This run uses the ASAP7 PDK with modified .lib files. The gates' delay, capacitance and power values were changed, so the results differ from those of the original ASAP7. The other PDK files (.lef, .gds, wire RC) are unchanged.

$ cat src/rtl/memory_bus_arbiter.sv
// Two-requester arbiter for the single-port system memory: instruction fetch (read-only)
// and microcode data access (read/write), one outstanding access with programmable wait states.
module memory_bus_arbiter #(
    parameter int ADDR_WIDTH  = 16,
    parameter int DATA_WIDTH  = 8,
    parameter int WAIT_STATES = 1,
    parameter int FAIR        = 1
) (
    input  logic                  clock,
    input  logic                  reset,

    input  logic                  fetch_request,
    input  logic [ADDR_WIDTH-1:0] fetch_address,
    output logic [DATA_WIDTH-1:0] fetch_data,
    output logic                  fetch_ready,

    input  logic                  data_request,
    input  logic                  data_write_enable,
    input  logic [ADDR_WIDTH-1:0] data_address,
    input  logic [DATA_WIDTH-1:0] data_write_data,
    output logic [DATA_WIDTH-1:0] data_read_data,
    output logic                  data_ready,

    output logic [ADDR_WIDTH-1:0] mem_address,
    output logic [DATA_WIDTH-1:0] mem_write_data,
    output logic                  mem_read_enable,
    output logic                  mem_write_enable,
    input  logic [DATA_WIDTH-1:0] mem_read_data,

    output logic                  busy,
    output logic                  grant_owner
);

    typedef enum logic [1:0] {
        IDLE,
        ACCESS,
        COMPLETE
    } state_t;

    localparam logic [3:0] WAIT_LOAD = 4'(WAIT_STATES);

    state_t     state;
    logic [3:0] wait_count;
    logic       last_owner;
    logic       access_is_write;
    logic       grant_data;
    logic       any_request;

    // Owner select: 1 = data. Under contention, round-robin favours whoever did not go last.
    always_comb begin
        grant_data = 1'b0;
        if (fetch_request && data_request) begin
            grant_data = (FAIR != 0) ? ~last_owner : 1'b1;
        end else begin
            grant_data = data_request;
        end
    end

    assign any_request = fetch_request | data_request;
    assign busy        = (state != IDLE);

    always_ff @(posedge clock) begin
        if (reset) begin
            state            <= IDLE;
            wait_count       <= '0;
            last_owner       <= 1'b1;
            access_is_write  <= 1'b0;
            grant_owner      <= 1'b0;
            mem_address      <= '0;
            mem_write_data   <= '0;
            mem_read_enable  <= 1'b0;
            mem_write_enable <= 1'b0;
            fetch_data       <= '0;
            data_read_data   <= '0;
            fetch_ready      <= 1'b0;
            data_ready       <= 1'b0;
        end else begin
            fetch_ready <= 1'b0;
            data_ready  <= 1'b0;
            case (state)
                IDLE: begin
                    if (any_request) begin
                        grant_owner <= grant_data;
                        last_owner  <= grant_data;
                        wait_count  <= WAIT_LOAD;
                        state       <= ACCESS;
                        if (grant_data) begin
                            mem_address     <= data_address;
                            access_is_write <= data_write_enable;
                            if (data_write_enable) begin
                                mem_write_data   <= data_write_data;
                                mem_write_enable <= 1'b1;
                            end else begin
                                mem_read_enable <= 1'b1;
                            end
                        end else begin
                            mem_address     <= fetch_address;
                            access_is_write <= 1'b0;
                            mem_read_enable <= 1'b1;
                        end
                    end
                end
                ACCESS: begin
                    if (wait_count != 4'd0) begin
                        wait_count <= wait_count - 4'd1;
                    end else begin
                        // Final access cycle: read data is valid now, so capture it for the owner.
                        if (!access_is_write) begin
                            if (grant_owner) begin
                                data_read_data <= mem_read_data;
                            end else begin
                                fetch_data <= mem_read_data;
                            end
                        end
                        mem_read_enable  <= 1'b0;
                        mem_write_enable <= 1'b0;
                        fetch_ready      <= ~grant_owner;
                        data_ready       <= grant_owner;
                        state            <= COMPLETE;
                    end
                end
                COMPLETE: begin
                    state <= IDLE;
                end
                default: begin
                    state <= IDLE;
                end
            endcase
        end
    end

endmodule

$ cat config.mk
export PLATFORM = asap7
export DESIGN_NAME = memory_bus_arbiter
export DESIGN_NICKNAME = d
export VERILOG_FILES = /design/src/rtl/memory_bus_arbiter.sv
export SDC_FILE = /design/constraint.sdc
export NUM_CORES = 1
export LEC_CHECK = 0
export BUFFER_PORTS_ARGS = -buffer_cell BUFx2_ASAP7_75t_R
export CELL_PAD_IN_SITES_DETAIL_PLACEMENT = 0
export CELL_PAD_IN_SITES_GLOBAL_PLACEMENT = 1
export CORE_AREA = 3 3 12.7 12.9
export CORNER = TC
export DETAILED_ROUTE_END_ITERATION = 8
export DIE_AREA = 0 0 15.7 15.9
export PLACE_DENSITY = 0.81
export REMOVE_ABC_BUFFERS = 1
export SYNTH_ARGS = -nofsm -noshare
export SYNTH_HDL_FRONTEND = slang
export SYNTH_SLANG_ARGS = --single-unit
export TC_NLDM_LIB_FILES = /design/modified/asap7sc7p5t_AO_RVT_TT_nldm_211120.lib /design/modified/asap7sc7p5t_INVBUF_RVT_TT_nldm_220122.lib /design/modified/asap7sc7p5t_OA_RVT_TT_nldm_211120.lib /design/modified/asap7sc7p5t_SIMPLE_RVT_TT_nldm_211120.lib /design/modified/asap7sc7p5t_SEQ_RVT_TT_nldm_220123.lib
$ cat constraint.sdc
# times in ps, capacitances in fF
create_clock -name clock -period 263 [get_ports clock]
set_clock_uncertainty 20 [all_clocks]
set_input_delay 39.45 -clock clock [delete_from_list [all_inputs] [get_ports clock]]
set_output_delay 39.45 -clock clock [all_outputs]
set_load 5 [all_outputs]
$ cat asap7_excerpts/config.mk
# Some lines of asap7/config.mk
# A value set with ?= is a default, which the design's own settings replace.
export DONT_USE_CELLS          = *x1p*_ASAP7* *xp*_ASAP7*
export DONT_USE_CELLS          += SDF* ICG*
export MIN_ROUTING_LAYER       ?= M2
export MIN_CLK_ROUTING_LAYER   ?= M4
export MAX_ROUTING_LAYER       ?= M7
$ cat asap7_excerpts/tech.lef
# Some lines of asap7/lef/asap7_tech_1x_201209.lef
LAYER M2
  TYPE ROUTING ;
  DIRECTION HORIZONTAL ;
  WIDTH 0.018 ;
  PITCH 0.045 0.036 ;
END M2
LAYER M3
  TYPE ROUTING ;
  DIRECTION VERTICAL ;
  PITCH 0.036 ;
  WIDTH 0.018 ;
END M3
LAYER M4
  TYPE ROUTING ;
  DIRECTION HORIZONTAL ;
  PITCH 0.048 ;
  WIDTH 0.024 ;
END M4
LAYER M5
  TYPE ROUTING ;
  DIRECTION VERTICAL ;
  PITCH 0.048 ;
  WIDTH 0.024 ;
END M5
LAYER M6
  TYPE ROUTING ;
  DIRECTION HORIZONTAL ;
  PITCH 0.064 ;
  WIDTH 0.032 ;
END M6
LAYER M7
  TYPE ROUTING ;
  DIRECTION VERTICAL ;
  PITCH 0.064 ;
  WIDTH 0.032 ;
  TYPE ROUTING ;
  DIRECTION VERTICAL ;
END M7
# Some lines of asap7/lef/asap7sc7p5t_28_R_1x_220121a.lef
SITE asap7sc7p5t
  CLASS CORE ;
  SIZE 0.054 BY 0.270 ;
END asap7sc7p5t
$ cat asap7_excerpts/setRC.tcl
# Some lines of asap7/setRC.tcl
# kohm/um and fF/um, for estimates until the routed wires are extracted.
set_layer_rc -layer M2 -resistance 4.62311E-02 -capacitance 1.84542E-01
set_layer_rc -layer M3 -resistance 3.63251E-02 -capacitance 1.53955E-01
set_layer_rc -layer M4 -resistance 2.03083E-02 -capacitance 1.89434E-01
set_layer_rc -layer M5 -resistance 1.93005E-02 -capacitance 1.71593E-01
set_layer_rc -layer M6 -resistance 1.18619E-02 -capacitance 1.76146E-01
set_layer_rc -layer M7 -resistance 1.25311E-02 -capacitance 1.47030E-01
set_wire_rc -signal -resistance 3.23151E-02 -capacitance 1.73323E-01
set_wire_rc -clock -resistance 5.13971E-02 -capacitance 1.44549E-01
$ cat asap7_excerpts/modified/cells.lib
/* modified .lib: these are not the original PDK's values */
/* Excerpt of the modified library that the flow read. It holds, for a selection of cell families,
   the type with the most instances after synthesis of run 1. Some cells of the worst setup path
   after layout of run 1 are included. Some of that path's arcs have their delay table, with only
   the index points near the path's slews and loads. Further tables are examples, with their first
   few index points only. Units and nominal conditions, the same in each file, are given once.
   Everything else is left out. */
/* /design/modified/asap7sc7p5t_AO_RVT_TT_nldm_211120.lib (modified) */
library (asap7sc7p5t_AO_RVT_TT_nldm_211120) {
  delay_model : table_lookup;
  capacitive_load_unit (1,ff);
  leakage_power_unit : "1pW";
  time_unit : "1ps";
  voltage_unit : "1V";
  input_threshold_pct_fall : 50;
  input_threshold_pct_rise : 50;
  nom_voltage : 0.7;
  output_threshold_pct_fall : 50;
  output_threshold_pct_rise : 50;
  slew_lower_threshold_pct_fall : 10;
  slew_lower_threshold_pct_rise : 10;
  slew_upper_threshold_pct_fall : 90;
  slew_upper_threshold_pct_rise : 90;
  lu_table_template (delay_template_7x7_x1) {
    variable_1 : input_net_transition;
    variable_2 : total_output_net_capacitance;
  }
  cell (AO21x1_ASAP7_75t_R) {
    area : 0.08748;
    leakage_power () {
      value : 118.906;
    }
    pin (Y) {
      direction : output;
      function : "(A1 * A2) + (B)";
      timing () {
        related_pin : "A1";
        timing_sense : positive_unate;
        timing_type : combinational;
        cell_rise (delay_template_7x7_x1) {
          index_1 ("5, 10, 20");
          index_2 ("0.72, 1.44");
          values ( \
            "10.0971, 12.0789", \
            "10.768, 12.7489", \
            "12.0004, 13.9834" \
          );
        }
      }
    }
    pin (A1) {
      direction : input;
      capacitance : 0.567145;
    }
    pin (A2) {
      direction : input;
      capacitance : 0.58142;
    }
    pin (B) {
      direction : input;
      capacitance : 0.582152;
    }
  }
}
/* /design/modified/asap7sc7p5t_INVBUF_RVT_TT_nldm_220122.lib (modified) */
library (asap7sc7p5t_INVBUF_RVT_TT_nldm_211120) {
  lu_table_template (delay_template_7x7_x1) {
    variable_1 : input_net_transition;
    variable_2 : total_output_net_capacitance;
  }
  power_lut_template (power_template_7x7_x1) {
    variable_1 : input_transition_time;
    variable_2 : total_output_net_capacitance;
  }
  cell (BUFx2_ASAP7_75t_R) {
    area : 0.0729;
    leakage_power () {
      value : 222.374;
    }
    pin (Y) {
      direction : output;
      function : "A";
      timing () {
        related_pin : "A";
        timing_sense : positive_unate;
        timing_type : combinational;
        cell_rise (delay_template_7x7_x1) {
          index_1 ("5, 10, 20");
          index_2 ("1.44, 2.88, 5.76");
          values ( \
            "10.2835, 12.2968, 15.9249", \
            "11.3629, 13.334, 17.0285", \
            "13.3246, 15.309, 18.9211" \
          );
        }
      }
    }
    pin (A) {
      direction : input;
      capacitance : 0.673192;
    }
  }
  cell (INVx1_ASAP7_75t_R) {
    area : 0.04374;
    leakage_power () {
      value : 77.2498;
    }
    pin (Y) {
      direction : output;
      function : "!A";
      timing () {
        related_pin : "A";
        timing_sense : negative_unate;
        timing_type : combinational;
        cell_rise (delay_template_7x7_x1) {
          index_1 ("5, 10");
          index_2 ("0.72, 1.44");
          values ( \
            "5.73293, 8.16824", \
            "7.22047, 9.6412" \
          );
        }
      }
      internal_power () {
        related_pin : "A";
        rise_power (power_template_7x7_x1) {
          index_1 ("5, 10");
          index_2 ("0.72, 1.44");
          values ( \
            "0.102124, 0.104796", \
            "0.0976391, 0.10016" \
          );
        }
      }
    }
    pin (A) {
      direction : input;
      capacitance : 0.613729;
    }
  }
}
/* /design/modified/asap7sc7p5t_OA_RVT_TT_nldm_211120.lib (modified) */
library (asap7sc7p5t_OA_RVT_TT_nldm_211120) {
  lu_table_template (delay_template_7x7_x1) {
    variable_1 : input_net_transition;
    variable_2 : total_output_net_capacitance;
  }
  power_lut_template (power_template_7x7_x1) {
    variable_1 : input_transition_time;
    variable_2 : total_output_net_capacitance;
  }
  cell (OA211x2_ASAP7_75t_R) {
    area : 0.11664;
    pin (Y) {
      direction : output;
      function : "(A1 * B * C) + (A2 * B * C)";
      timing () {
        related_pin : "A2";
        timing_sense : positive_unate;
        timing_type : combinational;
        cell_rise (delay_template_7x7_x1) {
          index_1 ("20, 40");
          index_2 ("1.44, 2.88, 5.76");
          values ( \
            "17.3945, 19.8125, 23.8087", \
            "20.6528, 23.0383, 27.0445" \
          );
        }
      }
    }
    pin (A1) {
      direction : input;
      capacitance : 0.595472;
    }
    pin (A2) {
      direction : input;
      capacitance : 0.630628;
    }
    pin (B) {
      direction : input;
      capacitance : 0.480451;
    }
    pin (C) {
      direction : input;
      capacitance : 0.493434;
    }
  }
  cell (OA21x2_ASAP7_75t_R) {
    area : 0.10206;
    leakage_power () {
      value : 300.519;
    }
    pin (Y) {
      direction : output;
      function : "(A1 * B) + (A2 * B)";
      internal_power () {
        related_pin : "B";
        when : "(!A1 * A2)";
        rise_power (power_template_7x7_x1) {
          index_1 ("5, 10, 20");
          index_2 ("1.44, 2.88");
          values ( \
            "0.161334, 0.16913", \
            "0.157895, 0.165456", \
            "0.154008, 0.157508" \
          );
        }
      }
    }
    pin (A1) {
      direction : input;
      capacitance : 0.676714;
    }
    pin (A2) {
      direction : input;
      capacitance : 0.713567;
    }
    pin (B) {
      direction : input;
      capacitance : 0.698638;
    }
  }
}
/* /design/modified/asap7sc7p5t_SIMPLE_RVT_TT_nldm_211120.lib (modified) */
library (asap7sc7p5t_SIMPLE_RVT_TT_nldm_211120) {
  lu_table_template (delay_template_7x7_x1) {
    variable_1 : input_net_transition;
    variable_2 : total_output_net_capacitance;
  }
  cell (AND2x2_ASAP7_75t_R) {
    area : 0.08748;
    leakage_power () {
      value : 247.147;
    }
    pin (Y) {
      direction : output;
      function : "(A * B)";
    }
    pin (A) {
      direction : input;
      capacitance : 0.463993;
    }
    pin (B) {
      direction : input;
      capacitance : 0.505269;
    }
  }
  cell (AND2x4_ASAP7_75t_R) {
    area : 0.1458;
    pin (Y) {
      direction : output;
      function : "(A * B)";
      timing () {
        related_pin : "B";
        timing_sense : positive_unate;
        timing_type : combinational;
        cell_rise (delay_template_7x7_x1) {
          index_1 ("20, 40, 80");
          index_2 ("2.88, 5.76, 11.52, 23.04");
          values ( \
            "24.7797, 28.5651, 35.2223, 47.686", \
            "29.969, 33.8491, 40.6131, 53.1155", \
            "36.8615, 40.78, 47.4541, 60.0838" \
          );
        }
      }
    }
    pin (A) {
      direction : input;
      capacitance : 0.981907;
    }
    pin (B) {
      direction : input;
      capacitance : 0.94696;
    }
  }
  cell (AND5x2_ASAP7_75t_R) {
    area : 0.2916;
    pin (Y) {
      direction : output;
      function : "(A * B * C * D * E)";
      timing () {
        related_pin : "E";
        timing_sense : positive_unate;
        timing_type : combinational;
        cell_rise (delay_template_7x7_x1) {
          index_1 ("5, 10, 20, 40");
          index_2 ("5.76, 11.52, 23.04");
          values ( \
            "52.6297, 66.5043, 91.7127", \
            "53.8661, 67.7783, 92.9608", \
            "55.8713, 69.7845, 94.9739", \
            "59.0767, 72.9814, 98.1667" \
          );
        }
      }
    }
    pin (A) {
      direction : input;
      capacitance : 0.957518;
    }
    pin (B) {
      direction : input;
      capacitance : 0.911012;
    }
    pin (C) {
      direction : input;
      capacitance : 0.938705;
    }
    pin (D) {
      direction : input;
      capacitance : 0.909713;
    }
    pin (E) {
      direction : input;
      capacitance : 0.897537;
    }
  }
  cell (NAND2x1_ASAP7_75t_R) {
    area : 0.08748;
    leakage_power () {
      value : 118.606;
    }
    pin (Y) {
      direction : output;
      function : "(!A) + (!B)";
      timing () {
        related_pin : "A";
        timing_sense : negative_unate;
        timing_type : combinational;
        cell_rise (delay_template_7x7_x1) {
          index_1 ("5, 10");
          index_2 ("0.72, 1.44, 2.88");
          values ( \
            "7.99037, 10.2728, 14.7246", \
            "9.31123, 11.6686, 16.1055" \
          );
        }
      }
    }
    pin (A) {
      direction : input;
      capacitance : 0.930772;
    }
    pin (B) {
      direction : input;
      capacitance : 0.930911;
    }
  }
  cell (NOR2x1_ASAP7_75t_R) {
    area : 0.08748;
    leakage_power () {
      value : 74.6771;
    }
    pin (Y) {
      direction : output;
      function : "(!A * !B)";
      timing () {
        related_pin : "A";
        timing_sense : negative_unate;
        timing_type : combinational;
        cell_rise (delay_template_7x7_x1) {
          index_1 ("5, 10, 20");
          index_2 ("0.72, 1.44");
          values ( \
            "9.97086, 12.985", \
            "11.5862, 14.6242", \
            "14.151, 17.5314" \
          );
        }
      }
    }
    pin (A) {
      direction : input;
      capacitance : 1.24169;
    }
    pin (B) {
      direction : input;
      capacitance : 1.2613;
    }
  }
  cell (OR3x1_ASAP7_75t_R) {
    area : 0.08748;
    leakage_power () {
      value : 164.973;
    }
    pin (Y) {
      direction : output;
      function : "(A) + (B) + (C)";
      timing () {
        related_pin : "A";
        timing_sense : positive_unate;
        timing_type : combinational;
        cell_rise (delay_template_7x7_x1) {
          index_1 ("5, 10, 20");
          index_2 ("0.72, 1.44");
          values ( \
            "9.0472, 11.1282", \
            "10.1867, 12.2637", \
            "12.1417, 14.2238" \
          );
        }
      }
    }
    pin (A) {
      direction : input;
      capacitance : 0.609254;
    }
    pin (B) {
      direction : input;
      capacitance : 0.569654;
    }
    pin (C) {
      direction : input;
      capacitance : 0.569948;
    }
  }
}
/* /design/modified/asap7sc7p5t_SEQ_RVT_TT_nldm_220123.lib (modified) */
library (asap7sc7p5t_SEQ_RVT_TT_nldm_220123) {
  lu_table_template (delay_template_7x7) {
    variable_1 : input_net_transition;
    variable_2 : total_output_net_capacitance;
  }
  power_lut_template (passive_power_template_7x1) {
    variable_1 : input_transition_time;
  }
  cell (DFFHQNx1_ASAP7_75t_R) {
    area : 0.2916;
    leakage_power () {
      value : 222.845;
    }
    pin (QN) {
      direction : output;
      function : "IQN";
      timing () {
        related_pin : "CLK";
        timing_sense : non_unate;
        timing_type : rising_edge;
        cell_rise (delay_template_7x7) {
          index_1 ("20, 40");
          index_2 ("2.88, 5.76");
          values ( \
            "54.3367, 65.5145", \
            "58.8801, 70.0542" \
          );
        }
      }
    }
    pin (CLK) {
      direction : input;
      capacitance : 0.479483;
      internal_power () {
        when : "(!D * !QN)";
        fall_power (passive_power_template_7x1) {
          index_1 ("5, 10, 20");
          values ( \
            "0.470546, 0.467732, 0.462895" \
          );
        }
      }
    }
    pin (D) {
      direction : input;
      capacitance : 0.56441;
    }
    ff (IQN,IQNN) {
      clocked_on : "CLK";
      next_state : "!D";
    }
  }
}
Results with the modified .lib:
### Yosys cells after proc, flatten, opt, wreduce, memory -nomap -nowiden

Cells that the tools add are included.

* mux-type cells: 18
* bitwise operators: 6
* equal/unequal tests: 7
* $add $sub $neg: 1
* reduce and logical (&&, ||, !) cells: 14

Operators with widths (count)
* 16-bit 2-to-1 mux: 1
* 4-bit AND reduction: 4
* 2-bit != test, second input constant: 5
* 1-bit 2-to-1 mux: 9
* 4-bit 2-to-1 mux: 2
* 4-bit one-hot mux with 2 select lines: 1
* 1-bit inverter: 5
* 5-bit AND reduction: 1
* 2-bit 2-to-1 mux: 2
* 1-bit one-hot mux with 2 select lines: 2
* 2-bit one-hot mux with 2 select lines: 1
* 2-bit AND reduction: 2
* 2-bit nonzero test: 2
* 4-bit nonzero test: 1
* 4-bit by 1-bit subtractor with 4-bit output, second input constant: 1
* 3-bit != test, second input constant: 1
* 3-bit AND reduction: 1
* 3-bit OR reduction: 1
* 2-bit by 1-bit equality test with 1-bit output, second input constant: 1
* 2-bit zero test: 1
* 1-bit logical AND: 1
* 1-bit OR: 1

* word-level logic and storage cells: 59
* input port bits: 53
* output and inout port bits: 46
* register bits: 53

### Depth between registers and ports, before layout

Gate-level depths: netlist of run 1.

* word-level depth: 5
* depth in mapped cells: 6

### Worst setup path after synthesis of run 1

OpenSTA, ideal clock, no wires.

* kind: reg-to-reg
* from: register wait_count[3]
* to: register data_read_data[0]
* required time: 231.4 ps
* cell stages (with the launch flop): 5
* arrival: 191.1 ps
* setup slack: 40.3 ps
* path buffers: 0
* cell sequence: DFFHQNx1 AND2x4 AND5x2 AND2x4 OA211x2

* word-level cells in the longest chain between the ends: 3

Ends and longest elaborated chain
* from (decl): line 43 `logic [3:0] wait_count;`
* from (signal assigned): line 105 `wait_count <= wait_count - 4'd1;`
* 4-bit nonzero test: line 104 `if (wait_count != 4'd0) begin`
* 1-bit inverter (no source line)
* 4-bit AND reduction (no source line)
* to (signal assigned): line 110 `data_read_data <= mem_read_data;`
* to (decl): line 21 `output logic [DATA_WIDTH-1:0] data_read_data,`

No other way between the ends.
A chain may end at the register's enable or synchronous reset.

### Worst setup path after layout of run 1

* from: register wait_count[3]
* to: register data_read_data[3]

Same word-level chain as after synthesis.

### The excerpt's cells in the synthesized netlist of run 1

Instances and area
* INVx1: count 54, area 2.362 µm²
* DFFHQNx1: count 53, area 15.455 µm²
* OA21x2: count 35, area 3.572 µm²
* OA211x2: count 25, area 2.916 µm²
* AO21x1: count 25, area 2.187 µm²
* AND2x2: count 20, area 1.750 µm²
* BUFx2: count 16, area 1.166 µm²
* NAND2x1: count 12, area 1.050 µm²
* OR3x1: count 11, area 0.962 µm²
* NOR2x1: count 3, area 0.262 µm²
* AND2x4: count 2, area 0.292 µm²
* AND5x2: count 1, area 0.292 µm²
* other types (14): count 22, area 2.668 µm²
* all cells: count 279, area 34.934 µm²

### Worst setup path after layout of run 1, arc by arc

Extracted parasitics: loads include the wires, and delays are computed at the effective capacitance, not at the whole load.

* kind: reg-to-reg
* launch clock arrival: 34.4 ps

Arc by arc
* DFFHQNx1: timing arc CLK->QN, transitions rise->rise, input wire delay 0.0 ps, input slew 27.2 ps, load capacitance 5.25 fF, arc delay 65.0 ps
* AND2x4: timing arc B->Y, transitions rise->rise, input wire delay 0.3 ps, input slew 49.2 ps, load capacitance 2.20 fF, arc delay 30.6 ps
* AND5x2: timing arc E->Y, transitions rise->rise, input wire delay 0.1 ps, input slew 11.8 ps, load capacitance 7.64 fF, arc delay 58.2 ps
* AND2x4: timing arc B->Y, transitions rise->rise, input wire delay 1.1 ps, input slew 48.4 ps, load capacitance 5.97 fF, arc delay 35.3 ps
* OA211x2: timing arc A2->Y, transitions rise->rise, input wire delay 0.3 ps, input slew 20.6 ps, load capacitance 0.61 fF, arc delay 16.1 ps

* arrival: 241.5 ps
* required time: 269.1 ps
* setup slack: 27.6 ps

Results with the modified .lib:
==> reports/metrics.cfg, run 1 <==
[routing]
dr.pass1.iters=3
viasPerCell=5.80
drc=0
vias=2763
antenna_left=0
wl_per_cell_um=2.00
drt_iter0_markers=77
drt_wl_total_um=954

[cells_and_area]
multi_input_area_um2=16.0
post-route-util_pct=50.8
area_growth_pct=32.7
diodes=0
register_area_um2=15.5
final_common_cell=BUFx2
fillers=482
most-common-layout-cells=BUFx2, INVx1, DFFHQNx1
drive_gt1_share_pct=56.7
final_nets=458

[pwr]
share_seq_of_total_power_pct=44.2
comb_power_share_pct=36.2
p_sw_share_pct=37.6
peakVddDrop_mv=2.89
p_leak_nw=57.5
power.internal_mw=0.326
power_mw=0.523
power_frac_clock_pct=19.6
p_per_area_nw_per_um2=11300
netSwitchingPower_mw=0.197

[synthesis]
ys_warn_count=1
syn_inst=279
synth-compound-area-share_pct=28.4
synth_fa_ha_area_share_pct=0
avgSynthCellArea_um2=0.125
synth-simple-area-share_pct=17.2
ys_ff_latch=53
syn-cell-area_um2=34.9
synth_xor_area_share_pct=0
synth_comb_area_leader=compound AO/OA/AOI/OAI gates
yosysUniqueCellTypes=26
yosysSeqAreaShare_pct=44.2

[grt]
grt_max_degree=21
grt_usage_pct=4.57
overflow=0
use_m3_pct=6.71
grt_use_m2_pct=8.70
grtUsagem4_pct=5.61
grt_pass1_wl_um=1440
busiest_layer=M2
grt_pass1_vias=2626

[sta]
tightest_slew_ps=76.3
slew_viol_final=0
period_needed_ps=235
hold_ws_ps=1.50
rsz0062_at_grt=false
setup_viol=0
setup-tns-final_ps=0
min_period_over_period_pct=89.5
finalHoldViolCount=0
fmax_mhz=4250
slew_headroom_pct=76.2

[floorplanning]
core_um2=91.3
die-width_um=15.7
top_level_ports=99
die_h_um=15.9
dieArea_um2=250
placementRows=35
initial_core_util_pct=38.2

[cts]
cts_resized=0
cts_tree=done
clk_pin_slew_worst_paths_ps=30
cts_root_buf=BUFx2
insertion_delay_ps=35
clock_sinks=53
postCtsSetupBuffers=0
cts-buffers-inserted=5
cts.path.max_buffers=2
cts_htree_levels=2
cts_hold_buf=24

[outcome]
status=completed

[placed_design]
hpwl_um=757
place_congestion=0.511
port_buffers=98

[critical_path]
crit_path_end_kind=register
crit_path_max_fanout=10
worst_ep_required_time_ps=269
crit_type=reg -> reg
critPathArrivalTime_ps=242
cp-start-kind=register

[run]
cap_violations=0

[hold_path]
worst_hold_path_type=in -> reg

flip-flops by register name (all words and copies together) (netlist names):
signal            count
mem_write_data        8
grant_owner           1
last_owner            1
wait_count            4
access_is_write       1
data_read_data        8
data_ready            1
mem_address          16
fetch_data            8
mem_write_enable      1
fetch_ready           1
mem_read_enable       1
state                 2
cells by family (layout without fill, tap and decap cells):
group	Yosys count	count (layout)
AO/OA/AOI/OAI	94	94
buffers and inverters	70	197
flip-flops	53	53
AND/OR/NAND/NOR	62	62
through the flow:
stage               instance area [um^2]  instances  setup WS (ps)
global placement                    43.3        435           33.6
floorplan                           33.8        263           38.1
detailed placement                  43.3        435           31.1
finish                              46.4        476           27.6
CTS                                 45.7        467           28.1
global route                        46.4        476           21.8
per-layer routing:
metal	share of wire (%)	vias to the layer above	wire length, um
M7	0	-	0
M6	0	0	0
M5	6.1	0	58
M4	23	36	219
M3	35	180	336
M2	35	1374	338
M1	-	1173	-
power by group through the flow:
stage                     combinational [mW]  sequential (mW)  clock (mW)
final                                  0.189            0.232       0.102
after global routing                   0.200            0.233       0.111
after CTS                              0.190            0.232       0.105
after detailed placement               0.184            0.240           0
after global placement                 0.184            0.240           0
after floorplan                        0.135            0.240           0
cell type report:
cell class	instances	share of cell area, %
Clock buffer	6	1.16
Multi-Input combinational cell	156	34.4
Sequential cell	53	33.3
Tap cell	70	4.40
Inverter	54	5.09
Timing Repair Buffer	135	21.4
Clock inverter	2	0.252
cells in the mapped netlist:
cell type | n | area share (%)
AND4x1 | 1 | 0.29
AND5x2 | 1 | 0.83
DFFHQNx1 | 53 | 44
AOI21x1 | 3 | 1.0
AO221x1 | 1 | 0.42
NOR3x1 | 1 | 0.46
OA211x2 | 25 | 8.3
NAND3x1 | 1 | 0.46
AO21x1 | 25 | 6.3
AND3x1 | 5 | 1.3
OR2x2 | 1 | 0.25
INVx1 | 54 | 6.8
AO32x1 | 1 | 0.33
NAND2x1 | 12 | 3.0
OA21x2 | 35 | 10
AND2x4 | 2 | 0.83
AOI211x1 | 1 | 0.50
OR2x4 | 1 | 0.33
OAI21x1 | 2 | 0.67
BUFx2 | 16 | 3.3
AND2x2 | 20 | 5.0
NOR2x1 | 3 | 0.75
AO211x2 | 1 | 0.67
OR5x1 | 1 | 0.33
AND4x2 | 2 | 0.67
OR3x1 | 11 | 2.8
path summary, 6_finish.rpt:
check	from	cells past startpoint	slack [ps]	to
min reg2reg	mem_read_enable	1	23	mem_read_enable
max	wait_count[3]	4	28	data_read_data[3]
max reg2reg	wait_count[3]	4	28	data_read_data[3]
min	reset	3	2	wait_count[1]
worst max-delay path: stages, from the launching register on:
cell and delay, ps:
DFFHQNx1 65, AND2x4 31, AND5x2 58, AND2x4 35, OA211x2 16
Note: power is estimated with default switching activity, not from simulation.
==> run 2, diff against run 1 <==
--- a/config.mk
+++ b/config.mk
@@ -6,12 +6,14 @@
 export NUM_CORES = 1
 export LEC_CHECK = 0
 export BUFFER_PORTS_ARGS = -buffer_cell BUFx2_ASAP7_75t_R
+export CAP_MARGIN = 20
 export CELL_PAD_IN_SITES_DETAIL_PLACEMENT = 0
 export CELL_PAD_IN_SITES_GLOBAL_PLACEMENT = 1
 export CORE_AREA = 3 3 12.7 12.9
 export CORNER = TC
 export DETAILED_ROUTE_END_ITERATION = 8
 export DIE_AREA = 0 0 15.7 15.9
+export MAX_ROUTING_LAYER = M5
 export PLACE_DENSITY = 0.81
 export REMOVE_ABC_BUFFERS = 1
 export SYNTH_ARGS = -nofsm -noshare
==> constraint.sdc (replaced) <==
# times in ps, capacitances in fF
create_clock -name clock -period 263 [get_ports clock]
set_clock_uncertainty 20 [all_clocks]
set_input_delay 26.3 -clock clock [delete_from_list [all_inputs] [get_ports clock]]
set_output_delay 26.3 -clock clock [all_outputs]
set_load 5 [all_outputs]
Results with the modified .lib:
==> reports/metrics.cfg, run 2 (synthesis results as in run 1) <==
[sta]
slew_viol_final=0  ; unchanged
tightest_slew_ps=80.3  ; was 76.3 ps
setup-tns-final_ps=0  ; unchanged
fmax_mhz=4210  ; was 4250 MHz
hold_ws_ps=3.06  ; was 1.50 ps
setup_viol=0  ; unchanged
slew_headroom_pct=74.9  ; was 76.2%
worst_slack_ps=25.6  ; was 27.6 ps
rsz0062_at_grt=false  ; unchanged
period_needed_ps=237  ; was 235 ps
finalHoldViolCount=0  ; unchanged
min_period_over_period_pct=90.3  ; was 89.5%

[routing]
antenna_left=0  ; unchanged
dr.pass1.iters=4  ; was 3
wl_per_cell_um=1.90  ; was 2.00 um
drt_wl_total_um=1040  ; was 954 um
drc=0  ; unchanged
drt_iter0_markers=50  ; was 77
viasPerCell=5.79  ; was 5.80
vias=3157  ; was 2763

[grt]
grt_pass1_wl_um=1590  ; was 1440 um
overflow=0  ; unchanged
grt_usage_pct=6.48  ; was 4.57%
grt_max_degree=27  ; was 21
grt_pass1_vias=2975  ; was 2626

[placed_design]
hpwl_um=762  ; was 757 um
port_buffers=98  ; unchanged
pre_cts_ws_ps=31.6  ; was 31.1 ps
numPlacedInstances=435  ; unchanged
place_congestion=0.522  ; was 0.511

[critical_path]
worst_ep_required_time_ps=272  ; was 269 ps
crit_path_max_fanout=10  ; unchanged
cp-start-kind=register  ; unchanged
crit_type=reg -> reg  ; unchanged
critPathArrivalTime_ps=246  ; was 242 ps
crit_path_end_kind=register  ; unchanged

[run]
cap_violations=0  ; unchanged

[cells_and_area]
final_common_cell=BUFx2  ; unchanged
final_nets=527  ; was 458
largest_register_ffs=16  ; unchanged
most-common-layout-cells=BUFx2, INVx1, DFFHQNx1  ; unchanged
largest-register=mem_address  ; unchanged
layoutNonFillerInstCount=545  ; was 476
drive_gt1_share_pct=63.2  ; was 56.7%
area_growth_pct=47.2  ; was 32.7%
fillers=517  ; was 482
diodes=0  ; unchanged

[floorplanning]
die-width_um=15.7  ; unchanged
top_level_ports=99  ; unchanged
dieArea_um2=250  ; unchanged
initial_core_util_pct=38.2  ; unchanged
core_um2=91.3  ; unchanged
placementRows=35  ; unchanged
die_h_um=15.9  ; unchanged

[pwr]
p_leak_nw=66.9  ; was 57.5 nW
p_per_area_nw_per_um2=10800  ; was 11300 nW/um^2
peakVddDrop_mv=2.88  ; was 2.89 mV

[cts]
cts.path.max_buffers=2  ; unchanged
clk_pin_slew_worst_paths_ps=32  ; was 30 ps
clock_sinks=53  ; unchanged
cts_resized=0  ; unchanged
insertion_delay_ps=36  ; was 35 ps
cts_hold_buf=101  ; was 24
cts_tree=done  ; unchanged
postCtsSetupBuffers=0  ; unchanged
cts-buffers-inserted=5  ; unchanged
cts_htree_levels=2  ; unchanged
cts_root_buf=BUFx2  ; unchanged

[hold_path]
worst_hold_path_type=in -> reg  ; unchanged

[outcome]
status=completed  ; unchanged

run 2: where the power goes:
| group | switching (mW) | internal (mW) |
|---|---|---|
| clock | 0.0883 | 0.0211 |
| sequential | 0.0101 | 0.221 |
| combinational | 0.119 | 0.0934 |
| total | 0.217 | 0.336 |
run 2: per-layer routing:
metal / up-vias / routed length, um / track usage [%]
M3: 182 / 408 / 8.41
M4: 34 / 193 / 5.03
M1: 1311 / - / -
M6: 0 / 0 / -
M7: - / 0 / -
M5: 0 / 38 / 1.29
M2: 1630 / 395 / 9.94
run 2: layout make-up:
cell class / instances / area (um^2) / area share, %
clock buffers: 5 / 0.365 / 0.709
clock inverters: 3 / 0.321 / 0.624
inverters: 54 / 2.36 / 4.59
multi-input cells: 156 / 16.0 / 31.0
flip-flops and latches: 53 / 15.5 / 30.1
well taps: 70 / 2.04 / 3.97
repair buffers: 204 / 14.9 / 29.0
run 2: worst max-delay path, stage by stage (launching register included):
cell	delay, ps
DFFHQNx1	67
AND2x4	31
AND5x2	59
AND2x4	36
OA211x2	16
run 2: worst paths after layout:
kind / from / to / slack (ps) / cells after the start
setup / recovery: wait_count[3] / data_read_data[5] / 26 / 4
hold / removal: fetch_address[8] / mem_address[8] / 3 / 4
setup reg to reg: wait_count[3] / data_read_data[5] / 26 / 4
hold reg to reg: mem_read_enable / mem_read_enable / 24 / 1
run 2: metrics by stage:
stage	total power, mW	util, %	area, um^2
after floorplan	0.376	-	33.8
after global placement	0.423	47.4	43.3
after CTS	0.556	56.2	51.4
after detailed placement	0.424	47.4	43.3
final	0.553	56.3	51.4
after global routing	0.574	56.3	51.4
==> run 3, diff against run 2 <==
==> constraint.sdc (replaced) <==
# times in ps, capacitances in fF
create_clock -name clock -period 220 [get_ports clock]
set_clock_uncertainty 20 [all_clocks]
set_input_delay 22 -clock clock [delete_from_list [all_inputs] [get_ports clock]]
set_output_delay 22 -clock clock [all_outputs]
set_load 5 [all_outputs]
Results with the modified .lib:
==> reports/metrics.cfg, run 3 (synthesis results as in run 1) <==
[cells_and_area]
final_common_cell=BUFx2  ; unchanged
largest-register=mem_address  ; unchanged
post-route-util_pct=58.0  ; was 56.3%
layoutNonFillerInstCount=566  ; was 545
largest_register_ffs=16  ; unchanged
drive_gt1_share_pct=64.5  ; was 63.2%
area_growth_pct=51.7  ; was 47.2%
fillers=495  ; was 517
final_nets=548  ; was 527
diodes=0  ; unchanged
most-common-layout-cells=BUFx2, INVx1, DFFHQNx1  ; unchanged

[cts]
cts_htree_levels=2  ; unchanged
cts_tree=done  ; unchanged
insertion_delay_ps=35  ; was 36 ps
postCtsSetupBuffers=0  ; unchanged
cts-buffers-inserted=5  ; unchanged
clock_sinks=53  ; unchanged
cts_root_buf=BUFx2  ; unchanged
clk_pin_slew_worst_paths_ps=30  ; was 32 ps
cts.path.max_buffers=2  ; unchanged

[floorplanning]
die-width_um=15.7  ; unchanged
core_um2=91.3  ; unchanged
top_level_ports=99  ; unchanged
initial_core_util_pct=38.2  ; unchanged
dieArea_um2=250  ; unchanged
die_h_um=15.9  ; unchanged
placementRows=35  ; unchanged

[sta]
slew_headroom_pct=78.8  ; was 74.9%
worst_slack_ps=9.98  ; was 25.6 ps
fmax_mhz=4760  ; was 4210 MHz
setup-tns-final_ps=0  ; unchanged
rsz0062_at_grt=false  ; unchanged
period_needed_ps=210  ; was 237 ps
setup_viol=0  ; unchanged
hold_ws_ps=1.75  ; was 3.06 ps
min_period_over_period_pct=95.5  ; was 90.3%
finalHoldViolCount=0  ; unchanged
tightest_slew_ps=67.7  ; was 80.3 ps
slew_viol_final=0  ; unchanged

[grt]
grt_pass1_vias=3114  ; was 2975
grt_usage_pct=6.54  ; was 6.48%
grt_pass1_wl_um=1610  ; was 1590 um
grt_max_degree=44  ; was 27
overflow=0  ; unchanged

[hold_path]
worst_hold_path_type=in -> reg  ; unchanged
worstHoldEndpoint=wait_count[2]  ; was mem_address[8]
min_from=data_request  ; was fetch_address[8]
holdPathStages=4  ; unchanged

[pwr]
power_frac_clock_pct=18.1  ; was 19.8%
share_seq_of_total_power_pct=41.9  ; about the same
p_per_area_nw_per_um2=12400  ; was 10800 nW/um^2
p_leak_nw=69.4  ; was 66.9 nW
power.internal_mw=0.402  ; was 0.336 mW
comb_power_share_pct=40.0  ; was 38.4%
peakVddDrop_mv=3.69  ; was 2.88 mV
p_sw_share_pct=38.7  ; was 39.3%
netSwitchingPower_mw=0.254  ; was 0.217 mW

[critical_path]
crit_path_end_kind=register  ; unchanged
cp-start-kind=register  ; unchanged
crit_type=reg -> reg  ; unchanged
crit_path_max_fanout=9  ; was 10
worst_ep_required_time_ps=235  ; was 272 ps
crit_path_start=wait_count[1]  ; was wait_count[3]
critPathArrivalTime_ps=225  ; was 246 ps
reg2regPathDepth=5  ; was 4
r2r_end=fetch_data[2]  ; was data_read_data[5]
reg2reg_slack_ps=10  ; was 26 ps
r2r-start=wait_count[1]  ; was wait_count[3]

[routing]
viasPerCell=5.71  ; was 5.79
wl_m3_um=441  ; was 408 um
vias=3230  ; was 3157
dr_wl_m4_um=178  ; was 193 um
drt_wl_total_um=1080  ; was 1040 um
drc=0  ; unchanged
antenna_left=0  ; unchanged
wl_m2_um=413  ; was 395 um
wl_per_cell_um=1.91  ; was 1.90 um
drt_iter0_markers=65  ; was 50
dr.pass1.iters=4  ; unchanged

[run]
cap_violations=0  ; unchanged

[placed_design]
numPlacedInstances=440  ; was 435
pre_cts_ws_ps=13.2  ; was 31.6 ps
place_congestion=0.523  ; was 0.522
port_buffers=98  ; unchanged
hpwl_um=756  ; was 762 um

[outcome]
status=completed  ; unchanged

run 3: cell count changes in the layout (fill, tap and decap cells not counted):
cell	before	now
BUFx2	205	221
BUFx3	4	8
BUFx6f	0	1
INVx1	54	55
INVx3	0	1
INVx5	2	1
INVx6	1	0
run 3: final cells by class:
class	instances	area (um^2)	share of cell area, %
clock inverters	3	0.219	0.413
multi-input cells	156	16.0	30.1
inverters	54	2.36	4.46
well taps	70	2.04	3.85
flip-flops and latches	53	15.5	29.2
clock buffers	5	0.365	0.688
repair buffers	225	16.6	31.3
run 3: metal layers:
metal	vias to the layer above	part of all wire, %	track usage [%]
M1	1353	-	-
M2	1643	38	10.1
M3	201	41	8.86
M4	33	16	4.60
M5	0	4.3	1.21
M6	0	0	-
M7	-	0	-
run 3: worst max-delay path by stage:
| stage | to |
|---|---|
| 3_3_place_gp | fetch_data[6] |
| 3_5_place_dp | fetch_data[4] |
| 2_1_floorplan | data_read_data[0] |
| 5_1_grt | fetch_data[2] |
| 4_1_cts | fetch_data[2] |
| 6_report | fetch_data[2] |
run 3: power groups by stage:
| stage | registers (mW) | logic, mW | clock network, mW |
|---|---|---|---|
| 2_1_floorplan | 0.287 | 0.162 | 0 |
| 3_3_place_gp | 0.285 | 0.224 | 0 |
| 3_5_place_dp | 0.285 | 0.225 | 0 |
| 4_1_cts | 0.275 | 0.258 | 0.121 |
| 5_1_grt | 0.276 | 0.276 | 0.128 |
| 6_report | 0.275 | 0.262 | 0.119 |
run 3: critical path, stage by stage (launching register included):
cell and delay [ps]:
DFFHQNx1 56, AND2x2 29, AND5x2 45, BUFx3 17
NAND2x1 19, OA211x2 22
run 3: through the flow:
stage	area, um^2	power, mW
global placement	43.8	0.509
detailed placement	43.8	0.510
floorplan	33.8	0.449
finish	53.0	0.656
global route	53.0	0.680
CTS	51.7	0.654
run 3: repair_timing:
action | 4_1_cts | 5_1_grt
endpoints found under the hold margin | 49 | 17
setup endpoints to repair | 0 | 0
hold buffers | 101 | 17
gates resized for setup | 0 | 0
